$ cat src/rtl/pe_pkg.sv
// Shared types and constants for the shift-add multiply-accumulate processing element.
package pe_pkg;

    localparam int DEF_WIDTH = 8;

    typedef enum logic [1:0] {
        ST_IDLE = 2'd0,
        ST_MUL  = 2'd1,
        ST_ACC  = 2'd2,
        ST_DONE = 2'd3
    } state_t;

    // Iteration counter width; widened to 1 bit so WIDTH=1 still builds a counter.
    function automatic int cnt_w(input int w);
        return (w > 1) ? $clog2(w) : 1;
    endfunction

endpackage

$ cat src/rtl/pe_shift_add_mac_if.sv
// Operand-in / partial-sum-out handshake bundle between the PE feeder, the MAC and the collector.
interface pe_shift_add_mac_if #(
    parameter int WIDTH = 8
);
    logic                 in_valid;
    logic                 in_ready;
    logic [WIDTH-1:0]     a;
    logic [WIDTH-1:0]     b;
    logic                 acc_clr;
    logic                 out_valid;
    logic                 out_ready;
    logic [2*WIDTH-1:0]   psum;
    logic                 ovf;

    modport master (
        output in_valid, a, b, acc_clr, out_ready,
        input  in_ready, out_valid, psum, ovf
    );

    modport slave (
        input  in_valid, a, b, acc_clr, out_ready,
        output in_ready, out_valid, psum, ovf
    );
endinterface

$ cat src/rtl/pe_shift_add_mac_rca.sv
// Ripple-carry adder over 2*WIDTH bits; the only adder in the MAC, shared by multiply and accumulate.
module rca #(
    parameter int WIDTH = 8
) (
    input  logic [2*WIDTH-1:0] x,
    input  logic [2*WIDTH-1:0] y,
    input  logic               cin,
    output logic [2*WIDTH-1:0] sum,
    output logic               cout
);
    always_comb begin
        logic c;
        c   = cin;
        sum = '0;
        for (int i = 0; i < 2*WIDTH; i++) begin
            sum[i] = x[i] ^ y[i] ^ c;
            c      = (x[i] & y[i]) | (c & (x[i] ^ y[i]));
        end
        cout = c;
    end
endmodule

$ cat src/rtl/pe_shift_add_mac.sv
// Sequential shift-add multiplier feeding an accumulator, both sharing a single ripple-carry adder.
//
//   state | meaning
//   IDLE  | in_ready=1, waiting for an operand pair
//   MUL   | WIDTH shift-add iterations building prod
//   ACC   | one cycle adding prod into acc (or restarting from 0)
//   DONE  | out_valid=1, psum held until out_ready
module pe_shift_add_mac
    import pe_pkg::*;
#(
    parameter int WIDTH = DEF_WIDTH
) (
    input  logic                  clk,
    input  logic                  rst,
    pe_shift_add_mac_if.slave     bus
);
    localparam int PW = 2 * WIDTH;
    localparam int CW = cnt_w(WIDTH);
    localparam logic [CW-1:0] LAST_ITER = CW'(WIDTH - 1);

    state_t          state;
    logic            in_ready_q;
    logic            out_valid_q;
    logic [PW-1:0]   a_sh;
    logic [WIDTH-1:0] b_sh;
    logic [PW-1:0]   prod;
    logic [PW-1:0]   acc;
    logic            ovf_q;
    logic            clr_q;
    logic [CW-1:0]   cnt;

    logic [PW-1:0]   add_x;
    logic [PW-1:0]   add_y;
    logic [PW-1:0]   add_sum;
    logic            add_cout;

    // The adder serves the partial-product loop in MUL and the accumulate otherwise.
    always_comb begin
        add_x = '0;
        add_y = '0;
        if (state == ST_MUL) begin
            add_x = prod;
            add_y = b_sh[0] ? a_sh : '0;
        end else begin
            add_x = clr_q ? '0 : acc;
            add_y = prod;
        end
    end

    rca #(.WIDTH(WIDTH)) u_rca (
        .x    (add_x),
        .y    (add_y),
        .cin  (1'b0),
        .sum  (add_sum),
        .cout (add_cout)
    );

    always_ff @(posedge clk or posedge rst) begin
        if (rst) begin
            state       <= ST_IDLE;
            in_ready_q  <= 1'b1;
            out_valid_q <= 1'b0;
            a_sh        <= '0;
            b_sh        <= '0;
            prod        <= '0;
            acc         <= '0;
            ovf_q       <= 1'b0;
            clr_q       <= 1'b0;
            cnt         <= '0;
        end else begin
            case (state)
                ST_IDLE: begin
                    if (bus.in_valid && in_ready_q) begin
                        a_sh       <= {{WIDTH{1'b0}}, bus.a};
                        b_sh       <= bus.b;
                        prod       <= '0;
                        clr_q      <= bus.acc_clr;
                        cnt        <= '0;
                        in_ready_q <= 1'b0;
                        state      <= ST_MUL;
                    end
                end
                ST_MUL: begin
                    // Product fits in PW bits, so the carry here is meaningless.
                    prod <= add_sum;
                    a_sh <= a_sh << 1;
                    b_sh <= b_sh >> 1;
                    cnt  <= cnt + 1'b1;
                    if (cnt == LAST_ITER) begin
                        state <= ST_ACC;
                    end
                end
                ST_ACC: begin
                    acc         <= add_sum;
                    ovf_q       <= clr_q ? add_cout : (ovf_q | add_cout);
                    out_valid_q <= 1'b1;
                    state       <= ST_DONE;
                end
                ST_DONE: begin
                    if (bus.out_ready) begin
                        out_valid_q <= 1'b0;
                        in_ready_q  <= 1'b1;
                        state       <= ST_IDLE;
                    end
                end
                default: begin
                    state <= ST_IDLE;
                end
            endcase
        end
    end

    assign bus.in_ready  = in_ready_q;
    assign bus.out_valid = out_valid_q;
    assign bus.psum      = acc;
    assign bus.ovf       = ovf_q;

endmodule

$ cat src/flat_wrapper.sv
// flat-port wrapper written by rule: the top's interface ports become plain ports
module pe_shift_add_mac_flat import pe_pkg::*;
#(
    parameter int WIDTH = DEF_WIDTH
)
  (clk, rst, bus_in_valid, bus_a, bus_b, bus_acc_clr, bus_out_ready, bus_in_ready, bus_out_valid, bus_psum, bus_ovf);
  pe_shift_add_mac_if #(.WIDTH(WIDTH)) bus_i ();
  input  logic clk;
  input  logic rst;
  input wire logic [$bits(bus_i.in_valid)-1:0] bus_in_valid;
  input wire logic [$bits(bus_i.a)-1:0] bus_a;
  input wire logic [$bits(bus_i.b)-1:0] bus_b;
  input wire logic [$bits(bus_i.acc_clr)-1:0] bus_acc_clr;
  input wire logic [$bits(bus_i.out_ready)-1:0] bus_out_ready;
  output wire logic [$bits(bus_i.in_ready)-1:0] bus_in_ready;
  output wire logic [$bits(bus_i.out_valid)-1:0] bus_out_valid;
  output wire logic [$bits(bus_i.psum)-1:0] bus_psum;
  output wire logic [$bits(bus_i.ovf)-1:0] bus_ovf;
  assign bus_i.in_valid = bus_in_valid;
  assign bus_i.a = bus_a;
  assign bus_i.b = bus_b;
  assign bus_i.acc_clr = bus_acc_clr;
  assign bus_i.out_ready = bus_out_ready;
  assign bus_in_ready = bus_i.in_ready;
  assign bus_out_valid = bus_i.out_valid;
  assign bus_psum = bus_i.psum;
  assign bus_ovf = bus_i.ovf;
  pe_shift_add_mac #(.WIDTH(WIDTH)) u_core (.clk(clk), .rst(rst), .bus(bus_i));
endmodule
$ cat config.mk
export PLATFORM = asap7
export DESIGN_NAME = pe_shift_add_mac_flat
export DESIGN_NICKNAME = d
export VERILOG_FILES = /design/src/rtl/pe_pkg.sv /design/src/rtl/pe_shift_add_mac_if.sv /design/src/rtl/pe_shift_add_mac_rca.sv /design/src/rtl/pe_shift_add_mac.sv /design/src/flat_wrapper.sv
export SDC_FILE = /design/constraint.sdc
export NUM_CORES = 1
export LEC_CHECK = 0
export ABC_AREA = 1
export BUFFER_PORTS_ARGS = -buffer_cell BUFx2_ASAP7_75t_R
export CELL_PAD_IN_SITES_DETAIL_PLACEMENT = 1
export CELL_PAD_IN_SITES_GLOBAL_PLACEMENT = 1
export CORE_UTILIZATION = 40
export CORNER = BC
export DETAILED_ROUTE_END_ITERATION = 8
export PLACE_DENSITY = 0.69
export REMOVE_ABC_BUFFERS = 1
export SETUP_SLACK_MARGIN = 5.0
export SLEW_MARGIN = 20
export SYNTH_ARGS = -nofsm -noshare
export SYNTH_HDL_FRONTEND = slang
export SYNTH_SLANG_ARGS = --single-unit
$ cat constraint.sdc
# times in ps, capacitances in fF
create_clock -name clk -period 820 [get_ports clk]
set_input_delay 41 -clock clk [delete_from_list [all_inputs] [get_ports clk]]
set_output_delay 41 -clock clk [all_outputs]
set_load 3 [all_outputs]
Word-level counts from Yosys, hierarchy flattened
Cells that the tools add are included.
- logic and storage cells: 128
- bits of input ports: 21
- bits in registers: 65
- output and inout bits: 19
- reductions and logical operators: 10
- bitwise logic cells: 78
- eq/ne operators: 7
- add/sub/neg operators: 1
- mux-type cells: 22
- operator list (kind ; count):
    2-to-1 mux 16 bit ; 6
    case mux 16 bit (2 select lines) ; 2
    bitwise AND 1 bit ; 31
    XOR 1 bit ; 31
    bitwise OR 1 bit ; 16
    case mux 8 bit (2 select lines) ; 1
    2-to-1 mux 8 bit ; 1
    case mux 2 bit (4 select lines) ; 1
    2-to-1 mux 2 bit ; 3
    case mux 3 bit (2 select lines) ; 1
    AND reduction 2 bit ; 3
    AND reduction 3 bit ; 2
    nonzero test 2 bit ; 3
    == test 2 bit (second input constant) ; 2
    2-to-1 mux 1 bit ; 4
    inequality test 2 bit (second input constant) ; 2
    case mux 1 bit (2 select lines) ; 2
    adder 3 x 1 -> 3 bit (second input constant) ; 1
    == test 3 bit (second input constant) ; 1
    2-to-1 mux 3 bit ; 1
    == test 2 x 1 -> 1 bit (second input constant) ; 1
    logical NOT 2 bit ; 1
    inequality test 2 x 1 -> 1 bit (second input constant) ; 1
    logical AND 1 bit ; 1

Logic depth before layout (Yosys ltp)
Gate-level depths: netlist of the first run.
- depth in word-level cells: 35
- depth in mapped cells: 38
- gate-level depth less buffers: 37

Modules after synthesis
From an unflattened synthesis of the first run, not the netlist that was laid out.
- cells, all modules: 420
- area total of the unflattened synthesis: 57.999 µm²
- modules (own cells, without submodules) (module ; sequential area each (µm²) ; cells an instance ; area each (µm²) ; times used):
    pe_shift_add_mac ; 24.640 ; 372 ; 52.401 ; 1
    rca ; 0.000 ; 48 ; 5.599 ; 1

Worst setup path before layout of the first run
Ideal clock, no wire load.
- path type: flip-flop to flip-flop
- start point: reg u_core.state[0]
- end point: reg u_core.prod[15]
- setup slack: 214.6 ps
- data required time: 804.8 ps
- period minus slack after synthesis: 605.4 ps
- arrival: 590.2 ps
- path buffers: 2
- stages on the path, launching flop included: 37
- library setup time: 15.2 ps
- cell sequence: DFFASRHQNx1 > INVx3 > NAND2x2 > BUFx3 > BUFx2 > AO22x1 > FAx1 > INVx1 > FAx1 > INVx1 > FAx1 > INVx1 > FAx1 > INVx1 > FAx1 > INVx1 > FAx1 > INVx1 > FAx1 > INVx1 > FAx1 > INVx1 > FAx1 > INVx1 > FAx1 > INVx1 > FAx1 > INVx1 > FAx1 > INVx1 > FAx1 > INVx1 > FAx1 > INVx1 > NAND3x1 > NAND2x1 > OAI21x1
- word-level cells in the longest chain between the ends: 33
- elaborated cells between the ends (all ways): 67
- those cells by class: eq/ne: 2; mux: 3; bitwise: 59; reduce/logical: 3
- RTL lines (element ; RTL line ; text):
    start: declaration ; pe_shift_add_mac.sv:21 ; state_t state;
    start signal: assignment ; pe_shift_add_mac.sv:60 ; state <= ST_IDLE;
    start signal: assignment ; pe_shift_add_mac.sv:80 ; state <= ST_MUL;
    start signal: assignment ; pe_shift_add_mac.sv:90 ; state <= ST_ACC;
    == test 2 x 1 -> 1 bit ; pe_shift_add_mac.sv:41, pe_shift_add_mac.sv:71 ;
    2-to-1 mux 16 bit ; pe_shift_add_mac.sv:41 ; if (state == ST_MUL) begin
    bitwise AND 1 bit or XOR 1 bit (tied branches) ; pe_shift_add_mac_rca.sv:17 ; c = (x[i] & y[i]) | (c & (x[i] ^ y[i]));
    bitwise AND 1 bit ; pe_shift_add_mac_rca.sv:17 ;
    bitwise OR 1 bit ; pe_shift_add_mac_rca.sv:17 ;
    bitwise AND 1 bit ; pe_shift_add_mac_rca.sv:17 ;
    bitwise OR 1 bit ; pe_shift_add_mac_rca.sv:17 ;
    bitwise AND 1 bit ; pe_shift_add_mac_rca.sv:17 ;
    [... 17 more ...] ; -- ;
    bitwise AND 1 bit ; pe_shift_add_mac_rca.sv:17 ;
    bitwise OR 1 bit ; pe_shift_add_mac_rca.sv:17 ;
    bitwise AND 1 bit ; pe_shift_add_mac_rca.sv:17 ;
    bitwise OR 1 bit ; pe_shift_add_mac_rca.sv:17 ;
    bitwise AND 1 bit ; pe_shift_add_mac_rca.sv:17 ;
    bitwise OR 1 bit ; pe_shift_add_mac_rca.sv:17 ;
    XOR 1 bit ; pe_shift_add_mac_rca.sv:16 ; sum[i] = x[i] ^ y[i] ^ c;
    case mux 16 bit (2 select lines) ; pe_shift_add_mac.sv:71 ; case (state)
    end signal: assignment ; pe_shift_add_mac.sv:85 ; prod <= add_sum;
    end: declaration ; pe_shift_add_mac.sv:26 ; logic [PW-1:0] prod;
Parallel ways exist; a longest one is shown, timed or not.
A chain may end at the register's enable or synchronous reset.

Worst setup path after layout of the first run
Ends and elaborated chain as after synthesis.

==> results of run 1 <==
placed cells by master, fill, tap and decap left out:
master                    n
BUFx8_ASAP7_75t_R         3
XOR2x2_ASAP7_75t_R        2
NOR3x1_ASAP7_75t_R        1
OR3x1_ASAP7_75t_R         1
AO22x1_ASAP7_75t_R       17
DFFASRHQNx1_ASAP7_75t_R  65
NAND2x1_ASAP7_75t_R      15
AOI21x1_ASAP7_75t_R       3
AO21x1_ASAP7_75t_R       72
INVx2_ASAP7_75t_R         2
BUFx4_ASAP7_75t_R         9
NOR2x2_ASAP7_75t_R        1
OAI21x1_ASAP7_75t_R       5
AO32x1_ASAP7_75t_R       16
INVx4_ASAP7_75t_R         1
NAND3x1_ASAP7_75t_R       2
BUFx3_ASAP7_75t_R         4
INVx1_ASAP7_75t_R        83
NOR2x1_ASAP7_75t_R       61
FAx1_ASAP7_75t_R         14
OA21x2_ASAP7_75t_R        2
NAND2x2_ASAP7_75t_R       1
AND2x2_ASAP7_75t_R        2
AO21x2_ASAP7_75t_R        1
INVx3_ASAP7_75t_R         2
BUFx2_ASAP7_75t_R        40
TIEHIx1_ASAP7_75t_R      65
AND3x1_ASAP7_75t_R       17
final timing paths:
check | from | end | cells past startpoint | slack (ps)
setup / recovery | u_core.state[0] | u_core.prod[15] | 37 | 135
hold / removal | bus_a[0] | u_core.a_sh[0] | 2 | 6
setup reg to reg | u_core.state[0] | u_core.prod[15] | 37 | 135
hold reg to reg | u_core.prod[9] | u_core.prod[9] | 2 | 48
max in group asynchronous | rst | u_core.bus.in_ready | 2 | 694
min in group asynchronous | rst | u_core.a_sh[11] | 2 | 43
worst reg2reg max path, delay by kind of cell, from the launching register on:
kind / cells / stage delay [ps]
simple gates: 5 / 114
compound gates: 2 / 37
fa+ha+maj: 14 / 246
buf+inv: 16 / 212
flops: 1 / 62
synthesized netlist by cell type, types with 2 or more instances:
library cell / count / share of area (%)
BUFx2_ASAP7_75t_R: 17 / 2.3
OA21x2_ASAP7_75t_R: 2 / 0.37
BUFx3_ASAP7_75t_R: 4 / 0.64
AND3x1_ASAP7_75t_R: 17 / 2.7
AOI21x1_ASAP7_75t_R: 3 / 0.64
AO32x1_ASAP7_75t_R: 16 / 3.4
NOR2x1_ASAP7_75t_R: 61 / 9.8
FAx1_ASAP7_75t_R: 14 / 5.2
INVx3_ASAP7_75t_R: 2 / 0.27
BUFx6f_ASAP7_75t_R: 2 / 0.53
NAND3x1_ASAP7_75t_R: 2 / 0.59
DFFASRHQNx1_ASAP7_75t_R: 65 / 45
OAI21x1_ASAP7_75t_R: 5 / 1.1
AO22x1_ASAP7_75t_R: 17 / 4.1
INVx1_ASAP7_75t_R: 84 / 6.7
NAND2x1_ASAP7_75t_R: 15 / 2.4
AND2x2_ASAP7_75t_R: 2 / 0.32
XOR2x2_ASAP7_75t_R: 2 / 0.59
AO21x1_ASAP7_75t_R: 72 / 12
registers in the layout, summed over array words and instances (netlist names):
register and cells:
u_core.a_sh 16, u_core.bus.psum 16, u_core.prod 16, u_core.b_sh 8, u_core.cnt 3, u_core.state 2
u_core.bus.in_ready 1, u_core.bus.out_valid 1, u_core.bus.ovf 1, u_core.clr_q 1
area by class of cell:
class	count	area share, %
Sequential cell	65	39.36
Inverter	88	6.358
Timing Repair Buffer	43	5.100
Clock buffer	13	2.422
Tap cell	84	3.912
Tie cell	65	4.541
Multi-Input combinational cell	233	38.31
power by group:
part / internal (mW) / switching [mW] / leakage [nW]
clock: 0.0440 / 0.0401 / 1.19
sequential: 0.179 / 0.0404 / 7.11
combinational: 0.164 / 0.245 / 19.5
cell families after synthesis:
kind of cell             after synthesis  synth area share (%)
buffers and inverters                112                 10.92
flip-flops                            65                 45.10
XOR/XNOR                               2                0.5871
adder cells (fa/ha/maj)               14                 5.231
other                                  1               0.08006
AO/OA/AOI/OAI                        116                 21.30
AND/OR/NAND/NOR                      101                 16.79
stage by stage:
stage	std cells	instance area, µm²	setup slack, ps	total power [mW]	utilization [%]
after floorplan	451	55.43	104.7	0.5691	-
after global placement	578	61.09	144.3	0.6288	46.40
after detailed placement	578	61.09	135.4	0.6337	46.40
after CTS	591	62.61	132.3	0.7183	47.55
after global routing	591	62.61	92.47	0.7445	47.55
final	591	62.61	135.2	0.7130	47.55
layer usage:
| metal | track usage (%) | share of wire (%) | wire (µm) | vias up |
|---|---|---|---|---|
| M2 | 16.73 | 41 | 447 | 2138 |
| M3 | 14.80 | 50 | 543 | 142 |
| M5 | 2.928 | 2.9 | 32 | 0 |
| M6 | 0 | 0 | 0 | 0 |
| M1 | - | - | - | 1401 |
| M4 | 2.101 | 5.9 | 64 | 31 |
| M7 | 0 | 0 | 0 | - |
==> out/metrics.cfg, run 1 <==
[setup_path]
cp_data_required_time_ps = 852
critical_path.startpoint_type = flop
crit_path_max_incr_delay_ps = 62
timing.critical_path.arrival_ps = 717
crit_family = adder cells
timing.critical_path.fanout_max = 28
path_common_cell = INVx1_ASAP7_75t_R
worst_setup_path_end_kind = flop
critical_path.slowest_cell = DFFASRHQNx1_ASAP7_75t_R
cp_num_buf_inv = 16
critical_path_class = flop to flop

[power_and_ir_drop]
power_per_cell_area_nw_per_um2 = 11390
p_leak_nw = 27.81
worst_ir_drop_vdd_v = 0.002480

[floorplan]
fp.dieH_um = 13.69
initial_core_util_pct = 41.49
die_x_um = 13.69
std_cell_rows = 42
dieArea_um2 = 187.3
boundaryPins = 40
fp.coreArea_um2 = 131.7

[global_routing]
gr-usage-all-layers_pct = 7.455
grt_pass1_vias = 3745
grt_first_pass_wirelength_um = 1808
global_route.overflow_total = 0
grt_start_max_net_pins = 66

[timing]
hold_viol_final = 0
grt_setup_unrepaired = false
timing.final.crit_period_ps = 684.8
fin_setup_tns_ps = 0
timing.final.setup_violations = 0
count_of_pins_over_their_slew_limit = 0
clock.fmax_mhz = 1460
period_share_pct = 83.51
worstMarginPinSlew_ps = 218.7
clock_tree_skew_after_final_layout_ps = 2.855
hold_ws_ps = 5.789
slew-limit-headroom_pct = 31.66

[final_layout]
nNetsFinal = 540
multiInputGateArea_um2 = 23.98
post_route_cells_drive_above_1_share_pct = 13.81
insertedDiodeCount = 0
syn_to_final_growth_pct = 14.60
nFillCells = 933
area_occupied_by_registers_um2 = 24.64

[synthesis]
async_flop_share_pct = 100.0
synth_seq_area_share_pct = 45.10
synthFlopType = DFFASRHQNx1_ASAP7_75t_R
syn-mean-instance-area_um2 = 0.1329
synth_cells = 411
ys_ff_latch = 65
synth_warnings = 1
post_synth_num_cell_types = 28
synthesis.area_um2 = 54.63

[clocking]
postCtsHoldBufs = 0
gates_resized_cts_repair = 0
ctsRootBufferMaster = BUFx4_ASAP7_75t_R
cts_buffers = 9
clock_tree.htree_level_count = 3
clock_tree.buffer_depth = 2
clkSinkCount = 65
clk-insertion-delay-late_ps = 47
cts_tree = built
path_clk_slew_ps = 15
cts_setup_buffers = 0

[routing]
viasPerCell = 6.281
drt-total-wl_um = 1087
drt_first_pass_iters = 4
detail_route.drc_violations = 0
avgRoutedWirePerCell_um = 1.839
detail_route.iter0.violations = 92
routed-via-count = 3712
ant_nets = 0

[placement]
port_buffers = 39
routabilityCongestion = 0.5322
detail_placement_hpwl_um = 734.5

[run]
maxCapViolCount = 0

[outcome]
run_status = finished clean

[worst_hold_path]
hp-class = input port to flop

(Power assumes the default switching activity.)
==> run 2, diff against run 1 <==
--- a/config.mk
+++ b/config.mk
@@ -5,14 +5,14 @@
 export SDC_FILE = /design/constraint.sdc
 export NUM_CORES = 1
 export LEC_CHECK = 0
-export ABC_AREA = 1
+export ABC_AREA = 0
 export BUFFER_PORTS_ARGS = -buffer_cell BUFx2_ASAP7_75t_R
 export CELL_PAD_IN_SITES_DETAIL_PLACEMENT = 1
 export CELL_PAD_IN_SITES_GLOBAL_PLACEMENT = 1
 export CORE_UTILIZATION = 40
 export CORNER = BC
 export DETAILED_ROUTE_END_ITERATION = 8
-export PLACE_DENSITY = 0.69
+export PLACE_DENSITY = 0.7
 export REMOVE_ABC_BUFFERS = 1
 export SETUP_SLACK_MARGIN = 5.0
 export SLEW_MARGIN = 20
==> constraint.sdc (replaced) <==
# times in ps, capacitances in fF
create_clock -name clk -period 615 [get_ports clk]
set_input_delay 30.75 -clock clk [delete_from_list [all_inputs] [get_ports clk]]
set_output_delay 30.75 -clock clk [all_outputs]
set_load 3 [all_outputs]
==> run 2 against run 1 <==
  * The run now ends with setup timing unresolved
  * Area after synthesis increased by 2.0%
  * Clock-buffer cell count increased by 1
  * Synthesized cell count decreased by 7.1%
  * Critical path type unchanged
==> out/metrics.cfg, run 2 <==
[global_routing]
grt_start_max_net_pins = 66  ; unchanged
gr-usage-all-layers_pct = 7.495  ; was 7.455%
grt_first_pass_wirelength_um = 1867  ; was 1808 µm
global_route.overflow_total = 0  ; unchanged
grt_pass1_vias = 3868  ; was 3745

[routing]
avgRoutedWirePerCell_um = 1.945  ; was 1.839 µm
viasPerCell = 6.729  ; was 6.281
routed-wl-m4_um = 81  ; was 64 µm
m3RoutedLength_um = 575  ; was 543 µm
ant_nets = 0  ; unchanged
detail_route.iter0.violations = 81  ; was 92
m2Wirelength_um = 447  ; unchanged
drt-total-wl_um = 1128  ; was 1087 µm
drt_first_pass_iters = 3  ; was 4
routed-via-count = 3903  ; was 3712
detail_route.drc_violations = 0  ; unchanged

[timing]
slew-limit-headroom_pct = 29.35  ; was 31.66%
postLayoutSetupSlackWorst_ps = -0.1778  ; was 135.2 ps
period_share_pct = 100.0  ; was 83.51%
clock.fmax_mhz = 1626  ; was 1460 MHz
grt_setup_unrepaired = true  ; was false
timing.final.setup_violations = 1  ; was 0
fin_setup_tns_ps = -0.1778  ; was 0 ps
count_of_pins_over_their_slew_limit = 0  ; unchanged
worstMarginPinSlew_ps = 226.1  ; was 218.7 ps
clock_tree_skew_after_final_layout_ps = 2.597  ; was 2.855 ps
hold_viol_final = 0  ; unchanged
timing.final.crit_period_ps = 615.2  ; was 684.8 ps

[clocking]
path_clk_slew_ps = 15  ; about the same
ctsRootBufferMaster = BUFx4_ASAP7_75t_R  ; unchanged
cts_buffers = 9  ; unchanged
clock_tree.htree_level_count = 3  ; unchanged
clock_tree.buffer_depth = 2  ; unchanged
clkSinkCount = 65  ; unchanged
clk-insertion-delay-late_ps = 46  ; was 47 ps
cts_tree = built  ; unchanged

[synthesis]
synthFlopType = DFFASRHQNx1_ASAP7_75t_R  ; unchanged
netlist.area_leader.share_pct = 44.23  ; was 45.10%
synth_seq_area_share_pct = 44.23  ; was 45.10%
synthTopCellsByArea = DFFASRHQNx1_ASAP7_75t_R, OAI22x1_ASAP7_75t_R, OAI21x1_ASAP7_75t_R, OA21x2_ASAP7_75t_R, AO21x1_ASAP7_75t_R  ; was DFFASRHQNx1_ASAP7_75t_R, AO21x1_ASAP7_75t_R, NOR2x1_ASAP7_75t_R, INVx1_ASAP7_75t_R, FAx1_ASAP7_75t_R
synth_cells = 382  ; was 411
most_instantiated_cells_after_synthesis = DFFASRHQNx1_ASAP7_75t_R, INVx1_ASAP7_75t_R, AO21x1_ASAP7_75t_R, OA21x2_ASAP7_75t_R, OAI21x1_ASAP7_75t_R  ; was INVx1_ASAP7_75t_R, AO21x1_ASAP7_75t_R, DFFASRHQNx1_ASAP7_75t_R
synth_warnings = 1  ; unchanged
synthesis.area_um2 = 55.71  ; was 54.63 µm²
yosys.cell_count.top_type = DFFASRHQNx1_ASAP7_75t_R  ; was INVx1_ASAP7_75t_R
ys_ff_latch = 65  ; unchanged
syn-mean-instance-area_um2 = 0.1458  ; was 0.1329 µm²
async_flop_share_pct = 100.0  ; unchanged
synth_top_cell_by_area = DFFASRHQNx1_ASAP7_75t_R  ; unchanged
post_synth_num_cell_types = 34  ; was 28

[setup_path]
cp_data_required_time_ps = 647  ; was 852 ps
critical_path.startpoint_type = flop  ; unchanged
timing.reg2reg.setup_slack_ps = -0.2  ; was 135 ps
regToRegStartpoint = u_core.state[1]  ; was u_core.state[0]
crit_path_max_incr_delay_ps = 53  ; was 62 ps
critical_path.slowest_cell = DFFASRHQNx1_ASAP7_75t_R  ; unchanged
timing.critical_path.fanout_max = 4  ; was 28
critical_path_class = flop to flop  ; unchanged
timing.critical_path.arrival_ps = 647  ; was 717 ps
worst_r2r_path_depth = 35  ; was 37
crit-reg2reg-capture = u_core.prod[15]  ; unchanged
worst_setup_path_end_kind = flop  ; unchanged

[final_layout]
multiInputGateArea_um2 = 25.79  ; was 23.98 µm²
nNetsFinal = 526  ; was 540
syn_to_final_growth_pct = 16.23  ; was 14.60%
post_route_cells_drive_above_1_share_pct = 25.71  ; was 13.81%
most-common-layout-cells = DFFASRHQNx1_ASAP7_75t_R, TIEHIx1_ASAP7_75t_R, INVx1_ASAP7_75t_R  ; was INVx1_ASAP7_75t_R, AO21x1_ASAP7_75t_R, DFFASRHQNx1_ASAP7_75t_R, TIEHIx1_ASAP7_75t_R, NOR2x1_ASAP7_75t_R
area_occupied_by_registers_um2 = 24.64  ; unchanged
insertedDiodeCount = 0  ; unchanged
nFillCells = 917  ; was 933

[outcome]
run_status = finished with violations  ; was finished clean
violated_checks = setup timing

[placement]
detail_placement_hpwl_um = 761.6  ; was 734.5 µm
port_buffers = 39  ; unchanged
routabilityCongestion = 0.5323  ; was 0.5322

[floorplan]
die_x_um = 13.80  ; was 13.69 µm
std_cell_rows = 43  ; was 42
fp.coreArea_um2 = 136.7  ; was 131.7 µm²
initial_core_util_pct = 40.76  ; was 41.49%
dieArea_um2 = 190.5  ; was 187.3 µm²
boundaryPins = 40  ; unchanged
fp.dieH_um = 13.80  ; was 13.69 µm

[worst_hold_path]
whs_path_depth = 3  ; was 2
min_from = bus_out_ready  ; was bus_a[0]
whs_endpoint = u_core.bus.out_valid  ; was u_core.a_sh[0]
hp-class = input port to flop  ; unchanged

[run]
maxCapViolCount = 0  ; unchanged

## run 2: cell count changes after synthesis, sizes merged, moves of 25 or more
cell / before / now
OR3: 1 / 29
OAI22: 0 / 25
OAI21: 5 / 31
AO21: 73 / 34
NOR2: 62 / 5
INV: 88 / 55
OA21: 2 / 34
## run 2: area by class of cell
class                   instances  share of cell area, %
inverters                      55                  3.828
well taps                      86                  3.873
clock buffers                  14                  2.297
tie cells                      65                  4.391
multi-input cells             233                  39.83
flip-flops and latches         65                  38.05
repair buffers                 62                  7.723
## run 2: critical path: cells and delay by family (launching register included)
family          cells  cell delay [ps]
fa+ha+maj          14              244
simple gates        2               25
compound gates      3               57
xor+xnor            1               27
buf+inv            15              193
flops               1               53
## run 2: worst max path at each step
stage	startpoint	end	slack, ps	cells past startpoint
after floorplan	u_core.state[1]	u_core.bus.psum[15]	-265	34
after global placement	u_core.state[1]	u_core.prod[15]	6	35
after detailed placement	u_core.state[1]	u_core.prod[15]	-6	35
after CTS	u_core.state[1]	u_core.prod[15]	-4	35
after global routing	u_core.state[1]	u_core.prod[15]	-36	35
final	u_core.state[1]	u_core.prod[15]	-0.2	35
## run 2: timing repair
item / 4_1_cts / 5_1_grt
setup buffers: 3 / 3
endpoints found under the setup margin: 2 / 5
hold buffers: 2 / 0
gates resized for setup: 1 / 0
pin swaps: 3 / 2
hold endpoints to repair: 2 / 0
## run 2: metrics by stage
stage               util (%)  hold WS, ps  area [µm²]  setup slack (ps)  std cells
finish                 47.38        4.331       64.75           -0.1778        580
global route           47.38        3.915       64.75            -36.22        580
CTS                    47.25        2.677       64.57            -4.465        578
detailed placement     45.82        39.12       62.62            -6.196        559
global placement       45.82        38.37       62.62             5.843        559
floorplan                  -        32.70       55.62            -265.4        418
## run 2: logic make-up after synthesis
| family | share of synthesized area [%] |
|---|---|
| AO/OA/AOI/OAI | 26.80 |
| adder cells (fa/ha/maj) | 5.365 |
| flip-flops | 44.23 |
| buffers and inverters | 9.605 |
| XOR/XNOR | 0.5758 |
| AND/OR/NAND/NOR | 13.35 |
| other | 0.07851 |
## run 2: per-layer routing
metal  up-vias  GRT usage (%)  share of wire, %
M4          26          2.020               7.2
M5           0          2.366               2.1
M7           -              0                 0
M2        2296          17.19                40
M1        1412              -                 -
M6           0              0                 0
M3         169          15.16                51
Power of run 2 is left out: the tool's default activity adds up to more than one toggle a clock period on the data nets, which glitch-free logic cannot reach.
==> run 3, diff against run 2 <==
--- a/config.mk
+++ b/config.mk
@@ -9,6 +9,7 @@
 export BUFFER_PORTS_ARGS = -buffer_cell BUFx2_ASAP7_75t_R
 export CELL_PAD_IN_SITES_DETAIL_PLACEMENT = 1
 export CELL_PAD_IN_SITES_GLOBAL_PLACEMENT = 1
+export CORE_ASPECT_RATIO = 1.4
 export CORE_UTILIZATION = 40
 export CORNER = BC
 export DETAILED_ROUTE_END_ITERATION = 8
==> run 3 against run 2 <==
  * Via count fell by 2.8%
  * Non-clock buffer count up 6
  * Cell count increased by 4.1%
  * Critical path type unchanged
  * Clock-buffer cell count decreased by 1
  * Register-to-register slack gained 10 ps
  * Clock skew hardly changed
  * The run now ends clean
  * Sequential share of layout area decreased by 0.87 points
  * Wire length shrank 2.7%
  * Die area up 0.36%
==> out/metrics.cfg, run 3 (synthesis results as in run 2) <==
[setup_path]
timing.critical_path.to = u_core.prod[15]  ; unchanged
timing.critical_path.arrival_ps = 637  ; was 647 ps
critical_path.slowest_cell = DFFASRHQNx1_ASAP7_75t_R  ; unchanged
timing.reg2reg.setup_slack_ps = 10  ; was -0.2 ps
crit_path_max_incr_delay_ps = 54  ; was 53 ps
cp_data_required_time_ps = 648  ; was 647 ps
timing.critical_path.fanout_max = 3  ; was 4
path_common_cell = FAx1_ASAP7_75t_R
crit-reg2reg-capture = u_core.prod[15]  ; unchanged
critical_path_class = flop to flop  ; unchanged
worst_r2r_path_depth = 34  ; was 35
worst_setup_path_end_kind = flop  ; unchanged
startpoint = u_core.state[0]  ; was u_core.state[1]
regToRegStartpoint = u_core.state[0]  ; was u_core.state[1]
critical_path.startpoint_type = flop  ; unchanged

[clocking]
clkSinkCount = 65  ; unchanged
ctsRootBufferMaster = BUFx4_ASAP7_75t_R  ; unchanged
cts_buffers = 9  ; unchanged
cts_tree = built  ; unchanged
path_clk_slew_ps = 17  ; was 15 ps
clock_tree.htree_level_count = 3  ; unchanged
clock_tree.buffer_depth = 2  ; unchanged
clk-insertion-delay-late_ps = 47  ; was 46 ps

[final_layout]
finish.cell_count_without_fillers = 604  ; was 580
area_occupied_by_registers_um2 = 24.64  ; unchanged
nNetsFinal = 532  ; was 526
insertedDiodeCount = 0  ; unchanged
most-common-layout-cells = DFFASRHQNx1_ASAP7_75t_R, TIEHIx1_ASAP7_75t_R, INVx1_ASAP7_75t_R  ; unchanged
final_util_pct = 48.43  ; was 47.38%
nFillCells = 915  ; was 917
multiInputGateArea_um2 = 25.79  ; unchanged
stdcell_area_um2 = 66.27  ; was 64.75 µm²
post_route_cells_drive_above_1_share_pct = 26.89  ; was 25.71%
syn_to_final_growth_pct = 18.95  ; was 16.23%

[global_routing]
grt_pass1_vias = 3832  ; was 3868
global_route.overflow_total = 0  ; unchanged
grt_start_max_net_pins = 42  ; was 66
gr-usage-all-layers_pct = 7.262  ; was 7.495%
grt_first_pass_wirelength_um = 1849  ; was 1867 µm

[worst_hold_path]
hp-class = input port to flop  ; unchanged

[routing]
routed-via-count = 3792  ; was 3903
detail_route.iter0.violations = 130  ; was 81
avgRoutedWirePerCell_um = 1.818  ; was 1.945 µm
detail_route.drc_violations = 0  ; unchanged
viasPerCell = 6.278  ; was 6.729
drt-total-wl_um = 1098  ; was 1128 µm
drt_first_pass_iters = 2  ; was 3
ant_nets = 0  ; unchanged

[timing]
count_of_pins_over_their_slew_limit = 0  ; unchanged
hold_viol_final = 0  ; unchanged
period_share_pct = 98.35  ; was 100.0%
timing.final.setup_violations = 0  ; was 1
timing.final.crit_period_ps = 604.8  ; was 615.2 ps
clock_tree_skew_after_final_layout_ps = 2.643  ; was 2.597 ps
hold_ws_ps = 3.137  ; was 4.331 ps
slew-limit-headroom_pct = 63.57  ; was 29.35%
clock.fmax_mhz = 1653  ; was 1626 MHz
worstMarginPinSlew_ps = 116.6  ; was 226.1 ps
grt_setup_unrepaired = true  ; unchanged

[placement]
routabilityCongestion = 0.5069  ; was 0.5323
placedInstanceArea_um2 = 63.67  ; was 62.62 µm²
placed_cells_incl_taps = 581  ; was 559
detail_placement_hpwl_um = 785.8  ; was 761.6 µm
port_buffers = 39  ; unchanged

[floorplan]
initial_core_util_pct = 40.72  ; was 40.76%
boundaryPins = 40  ; unchanged
dieArea_um2 = 191.2  ; was 190.5 µm²
fp.dieH_um = 15.96  ; was 13.80 µm
std_cell_rows = 51  ; was 43
fp.coreArea_um2 = 136.8  ; was 136.7 µm²
die_x_um = 11.97  ; was 13.80 µm

[run]
maxCapViolCount = 0  ; unchanged

[outcome]
run_status = finished clean  ; was finished with violations

-- run 3: cell types whose count changed in the layout (fill, tap and decap cells not counted), sizes merged --
cell | previous run | this run
INV | 55 | 58
BUF | 76 | 81
-- run 3: what timing repair did --
item | CTS | global route
setup endpoints to repair | 1 | 5
endpoints found under the hold margin | 8 | 0
hold buffers | 3 | 0
setup buffers | 2 | 2
resized for setup | 1 | 0
pin swaps | 2 | 4
-- run 3: worst min-delay path by stage --
stage / startpoint / endpoint / slack, ps / depth (start not counted)
6_report: bus_out_ready / u_core.bus.out_valid / 3 / 3
5_1_grt: bus_out_ready / u_core.bus.out_valid / 1 / 3
4_1_cts: bus_out_ready / u_core.bus.out_valid / 2 / 3
3_5_place_dp: u_core.a_sh[15] / u_core.a_sh[15] / 39 / 1
3_3_place_gp: u_core.bus.psum[0] / u_core.bus.psum[0] / 39 / 1
2_1_floorplan: bus_a[0] / u_core.a_sh[0] / 33 / 1
-- run 3: worst max-delay path: cells and delay by family (launching register included) --
| kind | cells | cell delay, ps |
|---|---|---|
| buffers and inverters | 14 | 178 |
| AO/OA/AOI/OAI | 3 | 62 |
| flip-flops | 1 | 54 |
| AND/OR/NAND/NOR | 2 | 25 |
| adder cells (fa/ha/maj) | 14 | 243 |
| XOR/XNOR | 1 | 27 |
-- run 3: layout make-up --
type | instances | share of cell area [%]
timing repair buffer | 68 | 8.405
clock inverter | 3 | 0.3520
clock buffer | 13 | 2.618
inverter | 55 | 3.740
tap | 102 | 4.488
multi-input combinational | 233 | 38.92
tie | 65 | 4.290
sequential | 65 | 37.18
-- run 3: through the flow --
step	TNS (ps)	setup WS, ps
floorplan	-2909	-265.4
finish	0	10.17
detailed placement	0	0.8709
CTS	0	2.796
global placement	0	7.021
global route	-36.79	-19.03
-- run 3: layer usage --
layer	routed length, µm	vias to the layer above	global-route usage, %
M3	611	144	16.23
M4	60	33	1.857
M2	395	2189	14.91
M5	30	0	2.034
M7	0	-	0
M1	-	1426	-
M6	0	0	0
Power of run 3 is left out for the same reason.
